## config.mk

```make
export PLATFORM = asap7
export DESIGN_NAME = cordic_seq
export DESIGN_NICKNAME = d
export VERILOG_FILES = /design/src/rtl/cordic_seq.sv
export SDC_FILE = /design/constraint.sdc
export NUM_CORES = 1
export LEC_CHECK = 0
export BUFFER_PORTS_ARGS = -buffer_cell BUFx3_ASAP7_75t_R
export CAP_MARGIN = 20
export CELL_PAD_IN_SITES_DETAIL_PLACEMENT = 1
export CELL_PAD_IN_SITES_GLOBAL_PLACEMENT = 1
export CORE_MARGIN = 2.5
export CORE_UTILIZATION = 38
export CORNER = WC
export CTS_CLUSTER_SIZE = 12
export DETAILED_ROUTE_END_ITERATION = 16
export PLACE_DENSITY_LB_ADDON = 0.25
export SYNTH_ARGS = -nofsm -noshare
export SYNTH_HDL_FRONTEND = slang
export SYNTH_SLANG_ARGS = --single-unit
```

## constraint.sdc

```tcl
# times in ps, capacitances in fF
create_clock -name clk -period 390 [get_ports clk]
set_input_delay 0 -clock clk [delete_from_list [all_inputs] [get_ports clk]]
set_output_delay 0 -clock clk [all_outputs]
set_load 2 [all_outputs]
```

## src/rtl/cordic_seq.sv

```systemverilog
// CORDIC iteration sequencer: load, N_ITER micro-rotation steps, done pulse.
// Optional vectoring-mode support is enabled with CORDIC_VECTOR_MODE_EN.
module cordic_seq #(
  parameter int ADDR_WIDTH = 4,
  parameter int N_ITER     = 16
) (
  input  logic                  clk,
  input  logic                  rst,
  input  logic                  start,
  input  logic                  abort,
`ifdef CORDIC_VECTOR_MODE_EN
  input  logic                  mode,
`endif
  input  logic                  z_sign,
  input  logic                  y_sign,
  output logic                  ld,
  output logic                  step_en,
  output logic [ADDR_WIDTH-1:0] addr,
  output logic                  dir,
  output logic                  busy,
  output logic                  done
);

  typedef enum logic [1:0] {IDLE, LOAD, ITER, DONE} state_t;

  localparam logic [ADDR_WIDTH-1:0] LAST_ADDR = ADDR_WIDTH'(N_ITER - 1);

  state_t                  state_q, state_d;
  logic [ADDR_WIDTH-1:0]   addr_q, addr_d;
  logic                    ld_q, step_en_q, busy_q, done_q;

`ifdef CORDIC_VECTOR_MODE_EN
  logic mode_q, mode_d;
`else
  logic y_sign_unused;
  assign y_sign_unused = y_sign;
`endif

  always_comb begin
    state_d = state_q;
    addr_d  = addr_q;
`ifdef CORDIC_VECTOR_MODE_EN
    mode_d  = mode_q;
`endif
    case (state_q)
      IDLE: begin
        if (start) begin
          state_d = LOAD;
`ifdef CORDIC_VECTOR_MODE_EN
          mode_d  = mode;
`endif
        end
      end
      LOAD: begin
        state_d = ITER;
        addr_d  = '0;
      end
      ITER: begin
        // Terminate on compare so addr never runs past the last iteration.
        if (addr_q == LAST_ADDR) begin
          state_d = DONE;
          addr_d  = '0;
        end else begin
          addr_d  = addr_q + 1'b1;
        end
      end
      default: state_d = IDLE;
    endcase
    if (abort) begin
      state_d = IDLE;
      addr_d  = '0;
`ifdef CORDIC_VECTOR_MODE_EN
      mode_d  = mode_q;
`endif
    end
  end

  // Status outputs are registered alongside the state so they never see input glitches.
  always_ff @(posedge clk) begin
    if (rst) begin
      state_q   <= IDLE;
      addr_q    <= '0;
      ld_q      <= 1'b0;
      step_en_q <= 1'b0;
      busy_q    <= 1'b0;
      done_q    <= 1'b0;
`ifdef CORDIC_VECTOR_MODE_EN
      mode_q    <= 1'b0;
`endif
    end else begin
      state_q   <= state_d;
      addr_q    <= addr_d;
      ld_q      <= (state_d == LOAD);
      step_en_q <= (state_d == ITER);
      busy_q    <= (state_d != IDLE);
      done_q    <= (state_d == DONE);
`ifdef CORDIC_VECTOR_MODE_EN
      mode_q    <= mode_d;
`endif
    end
  end

  assign ld      = ld_q;
  assign step_en = step_en_q;
  assign addr    = addr_q;
  assign busy    = busy_q;
  assign done    = done_q;

`ifdef CORDIC_VECTOR_MODE_EN
  assign dir = step_en_q & (mode_q ? y_sign : ~z_sign);
`else
  assign dir = step_en_q & ~z_sign;
`endif

endmodule

```

# Yosys cells after proc, flatten, opt, wreduce, memory -nomap -nowiden
# Cells that the tools add are included.
# word_totals
ff_bits	10
wordCells	25
out_inout_bits	9
# classes
bitwise	2
n_eq_ne	6
add_sub_neg	1
reduce_logical	4
muxes	6
# op_table
op	n
one-hot mux 4 bit (2 select lines)	1
equality test 2 bit, second input constant	3
2-to-1 mux 2 bit	3
one-hot mux 2 bit (3 select lines)	1
adder 4 x 1 -> 4 bit, second input constant	1
equality test 2 x 1 -> 1 bit, second input constant	2
equality test 4 bit, second input constant	1
2-to-1 mux 4 bit	1
nonzero test 2 bit	2
logical NOT 2 bit	1
OR reduction 2 bit	1
AND 1 bit	1
inverter 1 bit	1

# Depth between registers and ports, before layout
# Gate-level depths: netlist of run 1.
# depth
word_depth	5
ltp_mapped	6
ltp_nobuf	4

# Least setup slack after synthesis of run 1
# No wires, ideal clock.
# synth_timing
path_type	register -> register
startpoint	register state_q[0]
endpoint	register addr_q[2], in the netlist addr[2]
stages_incl_launch_ff	7
setup_ps	27.3
synth_period_minus_slack_ps	293.7
arrival_time_ps	266.3
required_ps	362.7
path_slack_ps	96.3
cell_sequence	DFFHQNx1 -> BUFx12f -> INVx5 -> OR4x1 -> OAI21x1 -> AO32x1 -> BUFx3
# synth_via
elab_chain_len	2
elab_cells_between_ends	4
classes_between	2 x eq/ne; 1 x mux; 1 x reduce/logical
# synth_rtl
item	line	text
start: declaration	28	state_t state_q, state_d;
start signal: assignment	91	state_q <= state_d;
equality test 2 bit / equality test 2 x 1 -> 1 bit (equally long branches)	45	case (state_q)
one-hot mux 4 bit (2 select lines) / nonzero test 2 bit (equally long branches)	--	
end signal: assignment	92	addr_q <= addr_d;
end: declaration	29	logic [ADDR_WIDTH-1:0] addr_q, addr_d;
# Several ways; a longest one is shown, not always the timed one.
# A chain may end at the register's enable or synchronous reset.

# Worst setup path in the final report of run 1
# layout_timing
startpoint	register addr_q[0], in the netlist addr[0]
endpoint	register state_q[0]
# layout_via
elab_chain_len	4
# layout_rtl
item	line	text
equality test 4 bit	60	if (addr_q == LAST_ADDR) begin
2-to-1 mux 2 bit	60	
one-hot mux 2 bit (3 select lines)	45	
2-to-1 mux 2 bit	69	if (abort) begin
# No other way between the ends.

==> flow_metrics.env, run 1 <==
export IMPL_outcome="finished clean"
export IMPL_gr_total_overflow=0
export IMPL_ir_drop_uv=1860
export IMPL_final_max_slew_violation_count=0
export IMPL_place_congestion=0.455
export IMPL_skew_ps=3.49
export IMPL_ios=15
export IMPL_antennaDiodeCount=0
export IMPL_worst_pin_slew_ps=95.4
export IMPL_vias_per_cell=5.09
export IMPL_tns_ps=0
export IMPL_synth_top_area_share_pct=40.2
export IMPL_final_setup_viol_count=0
export IMPL_track_usage_pct=2.44
export IMPL_synth_top_area_cell="DFFHQNx1"
export IMPL_relSlewSlack_pct=70.2
export IMPL_vias=540
export IMPL_instances_no_fill=106
export IMPL_numPlacedInstances=99
export IMPL_clock_sinks=10
export IMPL_grt_max_degree=11
export IMPL_cts_max_level=1
export IMPL_postPlaceCellArea_um2=8.79
export IMPL_cts_tree="built"
export IMPL_routed_wl_um=162
export IMPL_critPathCaptureType="flip-flop"
export IMPL_maxCapViolCount=0
export IMPL_clkSlewWorstSetupHoldPaths_ps=28
export IMPL_cts_resized=0
export IMPL_preCtsSetupSlack_ps=98.0
export IMPL_critPathKind="reg -> reg"
export IMPL_antenna_left=0
export IMPL_cts_root_buf="BUFx2"
export IMPL_synth_seq_cells=10
export IMPL_design_area_um2=9.30
export IMPL_die_area_um2=87.7
export IMPL_powerDensity_nw_per_um2=4650
export IMPL_drt_iter0_markers=10
export IMPL_synth_async_reset_ratio_pct=0
export IMPL_ys_warnings_count=1
export IMPL_syn_mean_instance_area_um2=0.123
export IMPL_drc=0
export IMPL_max_freq_mhz=3430
export IMPL_io_buffer_count=13
export IMPL_critPathArrivalTime_ps=329
export IMPL_ys_top_cells_by_count="DFFHQNx1, INVx1, OR3x1"
export IMPL_postCtsHoldBufs=4
export IMPL_row_count=15
export IMPL_worst_ep_required_time_ps=427
export IMPL_drive_gt1_share_pct=42.1
export IMPL_synth_most_common_cell="DFFHQNx1"
export IMPL_fin_crit_sh_pct=74.7
export IMPL_period_minus_slack_ps=292
export IMPL_rsz0062_at_grt="false"
export IMPL_syn_inst=59
export IMPL_ys_top_cells_by_area="DFFHQNx1, OR3x1, INVx1, NOR2x1, OR4x1"
export IMPL_seq_area_frac_synth_pct=40.2
export IMPL_ys_types=23
export IMPL_die_width_um=9.37
export IMPL_fp_dieH_um=9.37
export IMPL_fin_ws_ps=98.5
export IMPL_grt_first_pass_wirelength_um=262
export IMPL_leakage_nw=129
export IMPL_critPathMaxFanout=6
export IMPL_start_util_pct=41.4
export IMPL_clkLatencyLatePin_ps=57
export IMPL_first_pass_iters=2
export IMPL_start_kind="flip-flop"
export IMPL_final_nets=84
export IMPL_wire_per_inst_um=1.53
export IMPL_syn_area_um2=7.25
export IMPL_hold_viol=0
export IMPL_cts_setup_buffers=0
export IMPL_cts_buffers=3
export IMPL_core_area_um2=17.5
export IMPL_ys_flop_type="DFFHQNx1"
export IMPL_synth_nets=65
export IMPL_place_hpwl_um=128
export IMPL_hold_class="in -> reg"
export IMPL_fillCellCount=133
export IMPL_grt_pass1_vias=564
export IMPL_areaGrowthSynthToFinish_pct=28.4
export IMPL_clockBufferDepth=2
==> flip-flops by register name, indices dropped and copies added (netlist names) <==
signal / count
addr: 4
step_en: 1
done: 1
ld: 1
state_q: 2
busy: 1
==> metal layers <==
layer / vias to the layer above / wire length, µm / track usage, %
M7: - / 0 / 0
M6: 0 / 0 / 0
M5: 0 / 16 / 1.87
M4: 13 / 15 / 1.67
M3: 18 / 67 / 4.07
M2: 280 / 62 / 4.55
M1: 229 / - / -
==> kinds of logic (layout without fill, tap and decap cells) <==
logic type	count (synthesis)	after routing	share of synthesized area, %
DFF	10	10	40.2
and+or+nand+nor	22	22	28.2
buffers and inverters	17	34	16.9
AOI/OAI and AO/OA	10	10	14.7
==> report_power, final <==
part	switching (mW)	total (mW)	internal (mW)
logic	0.00223	0.00487	0.00254
registers	0.000372	0.0248	0.0244
clock network	0.00742	0.0136	0.00615
total	0.0100	0.0433	0.0331
==> layout by cell type, fill, tap and decap left out <==
cell and instances:
BUFx3 13, OR3x1 5, NAND2x1 1, NOR2x1 4
OA211x2 1, OR4x1 3, AND2x2 3, DFFHQNx1 10
BUFx2 9, AND3x1 3, INVx2 2, AO21x1 3
OR5x1 1, AO32x1 2, OA21x2 1, INVx5 1
OAI21x1 2, AND3x2 1, AND4x2 1, AOI21x1 1
INVx1 9
==> through the flow <==
stage / power (mW) / hold WS [ps] / utilization (%)
after floorplan: 0.0288 / 7.21 / -
after global routing: 0.0446 / 23.1 / 53.2
after CTS: 0.0436 / 21.6 / 53.2
final: 0.0433 / 22.4 / 53.2
after global placement: 0.0300 / 35.0 / 50.2
after detailed placement: 0.0300 / 35.3 / 50.2
==> worst max-delay path: stages, from the launching register on <==
cell	delay, ps
DFFHQNx1	109
OR4x1	79
NOR2x1	21
AO21x1	26
AND3x1	36
==> path summary, 6_finish.rpt <==
check,startpoint,to,slack (ps),cells past startpoint
worst max-delay path,addr[0]$_SDFFE_PP0P_,state_q[0]$_SDFF_PP0_,98,4
worst min-delay path,abort,addr[1]$_SDFFE_PP0P_,22,5
worst max register to register,addr[0]$_SDFFE_PP0P_,state_q[0]$_SDFF_PP0_,98,4
worst min register to register,addr[3]$_SDFFE_PP0P_,addr[3]$_SDFFE_PP0P_,109,2
==> area by class of cell <==
| class | count | area [µm²] | share of cell area, % |
|---|---|---|---|
| clock buffer | 3 | 0.219 | 2.35 |
| tap | 30 | 0.875 | 9.40 |
| inverter | 12 | 0.612 | 6.58 |
| sequential | 10 | 2.92 | 31.3 |
| timing repair buffer | 19 | 1.57 | 16.9 |
| multi-input combinational | 32 | 3.11 | 33.4 |
No activity file was read; power rests on OpenSTA's default activity.
==> inputs of run 2 (changes only) <==
clock period = 270 ps   (was 390 ps; I/O delays follow)
==> run 2 against run 1 <==
Against the previous run:
- the flow now finishes with violations (negative setup slack)
- register-to-register slack worse by 110 ps
- die area stayed put
- sequential cell count stayed put
- combinational power is 75% higher
- sequential power is 44% higher
- clock-buffer cell count is 1 higher
- clock skew is 0.44 ps higher
- worst setup slack worse by 110 ps
- largest cell class unchanged
==> flow_metrics.env, run 2 (synthesis results as in run 1) <==
export IMPL_outcome="complete, but fails checks"
export IMPL_violations="negative setup slack"
export IMPL_critPathMaxFanout=3
export IMPL_fp_dieH_um=9.37
export IMPL_cts_buffers=3
export IMPL_skew_ps=3.93
export IMPL_start_util_pct=41.4
export IMPL_path_buf_inv=0
export IMPL_cts_tree="built"
export IMPL_start_kind="flip-flop"
export IMPL_reg2regPathDepth=4
export IMPL_ir_drop_uv=2480
export IMPL_leakage_nw=175
export IMPL_rsz0062_at_grt="true"
export IMPL_critPathCaptureType="flip-flop"
export IMPL_clockBufferDepth=2
export IMPL_antenna_left=0
export IMPL_hold_end="addr[1]$_SDFFE_PP0P_"
export IMPL_io_buffer_count=13
export IMPL_clock_sinks=10
export IMPL_place_hpwl_um=154
export IMPL_die_area_um2=87.7
export IMPL_track_usage_pct=3.00
export IMPL_relSlewSlack_pct=69.2
export IMPL_ios=15
export IMPL_rrSetupSlack_ps=-12
export IMPL_worst_ep_required_time_ps=310
export IMPL_fin_crit_sh_pct=105
export IMPL_vias_per_cell=5.02
export IMPL_vias=612
export IMPL_cpPeakStageDelay_ps=93
export IMPL_first_pass_iters=2
export IMPL_drc=0
export IMPL_r2r_end="state_q[0]$_SDFF_PP0_"
export IMPL_fin_util_pct=62.2
export IMPL_hold_start="rst"
export IMPL_critPathArrivalTime_ps=322
export IMPL_maxCapViolCount=0
export IMPL_layout_commonest_cell="BUFx3"
export IMPL_crit_chain="OR4x1, NOR2x1, AO21x1, AND3x1"
export IMPL_grt_pass1_vias=679
export IMPL_cp_top_family="simple AND/OR/NAND/NOR gates"
export IMPL_r2r_start="addr[1]$_SDFFE_PP0P_"
export IMPL_place_congestion=0.479
export IMPL_cts_root_buf="BUFx2"
export IMPL_critPathKind="reg -> reg"
export IMPL_final_setup_viol_count=5
export IMPL_crit_path_top_delay_cell="DFFHQNx1"
export IMPL_grt_first_pass_wirelength_um=322
export IMPL_core_area_um2=17.5
export IMPL_largest_reg_flops=4
export IMPL_hold_class="in -> reg"
export IMPL_final_cell_mix="BUFx3, BUFx2, DFFHQNx1"
export IMPL_areaGrowthSynthToFinish_pct=50.1
export IMPL_clkSlewWorstSetupHoldPaths_ps=32
export IMPL_path_depth=4
export IMPL_row_count=15
export IMPL_min_path_cells=5
export IMPL_final_max_slew_violation_count=0
export IMPL_grt_max_degree=11
export IMPL_drive_gt1_share_pct=53.3
export IMPL_antennaDiodeCount=0
export IMPL_routed_wl_um=199
export IMPL_fin_ws_ps=-12.4
export IMPL_drt_iter0_markers=5
export IMPL_hold_viol=0
export IMPL_clkLatencyLatePin_ps=61
export IMPL_worst_pin_slew_ps=98.6
export IMPL_wire_per_inst_um=1.63
export IMPL_finalPower_mw=0.0711
export IMPL_gr_total_overflow=0
export IMPL_cts_max_level=1
export IMPL_powerDensity_nw_per_um2=6540
export IMPL_max_freq_mhz=3540
export IMPL_die_width_um=9.37
export IMPL_final_nets=99
export IMPL_period_minus_slack_ps=282
==> run 2: cell types whose count changed in the layout (fill, tap and decap cells not counted) <==
cell | previous run | this run
BUFx2 | 9 | 16
BUFx3 | 13 | 17
BUFx4f | 0 | 1
BUFx6f | 0 | 4
INVx1 | 9 | 8
INVx2 | 2 | 3
==> run 2: stage by stage <==
stage | setup WS (ps) | TNS, ps | hold slack, ps | area (µm²) | std cells
floorplan | -19.3 | -51.2 | 7.21 | 7.26 | 59
global route | -23.7 | -78.6 | 13.3 | 10.9 | 122
finish | -12.4 | -37.5 | 16.2 | 10.9 | 122
global placement | -12.2 | -29.0 | 35.8 | 9.55 | 109
detailed placement | -18.8 | -58.7 | 35.1 | 9.55 | 109
CTS | -11.0 | -25.0 | 16.4 | 10.7 | 122
==> run 2: repair_timing <==
| item | 4_1_cts | 5_1_grt |
|---|---|---|
| endpoints found under the hold margin | 3 | 0 |
| setup buffers | 5 | 0 |
| gates resized for setup | 3 | 5 |
| hold buffers | 4 | 0 |
| pin swaps | 2 | 2 |
| setup endpoints to repair | 7 | 9 |
==> run 2: power breakdown <==
| part | switching (mW) | internal [mW] |
|---|---|---|
| sequential | 0.000380 | 0.0352 |
| combinational | 0.00376 | 0.00460 |
| clock | 0.0129 | 0.0141 |
| total | 0.0170 | 0.0539 |
==> run 2: worst max path at each step <==
stage	slack [ps]	start	endpoint
global placement	-12	state_q[0]$_SDFF_PP0_	addr[0]$_SDFFE_PP0P_
global route	-24	addr[1]$_SDFFE_PP0P_	state_q[0]$_SDFF_PP0_
CTS	-11	addr[1]$_SDFFE_PP0P_	addr[2]$_SDFFE_PP0P_
detailed placement	-19	state_q[0]$_SDFF_PP0_	addr[0]$_SDFFE_PP0P_
floorplan	-19	state_q[0]$_SDFF_PP0_	addr[2]$_SDFFE_PP0P_
finish	-12	addr[1]$_SDFFE_PP0P_	state_q[0]$_SDFF_PP0_
==> run 2: final cells by class <==
cell class | count | area, µm²
Clock buffer | 4 | 0.335
Tap cell | 30 | 0.875
Inverter | 12 | 0.627
Timing Repair Buffer | 34 | 3.02
Multi-Input combinational cell | 32 | 3.11
Fill cell | 163 | 6.62
Sequential cell | 10 | 2.92
==> run 2: worst reg2reg max path: stages, from the launching register on <==
cell and delay [ps]:
DFFHQNx1 93, OR4x1 77, NOR2x1 22, AO21x1 29, AND3x1 40
==> run 2: per-layer routing <==
metal  global-route usage [%]  vias to the layer above  wire length (µm)
M6                          0                        0                 0
M1                          -                      260                 -
M2                       5.31                      323                74
M5                       1.73                        0                13
M7                          0                        -                 0
M3                       5.81                       21                94
M4                       1.90                        8                17
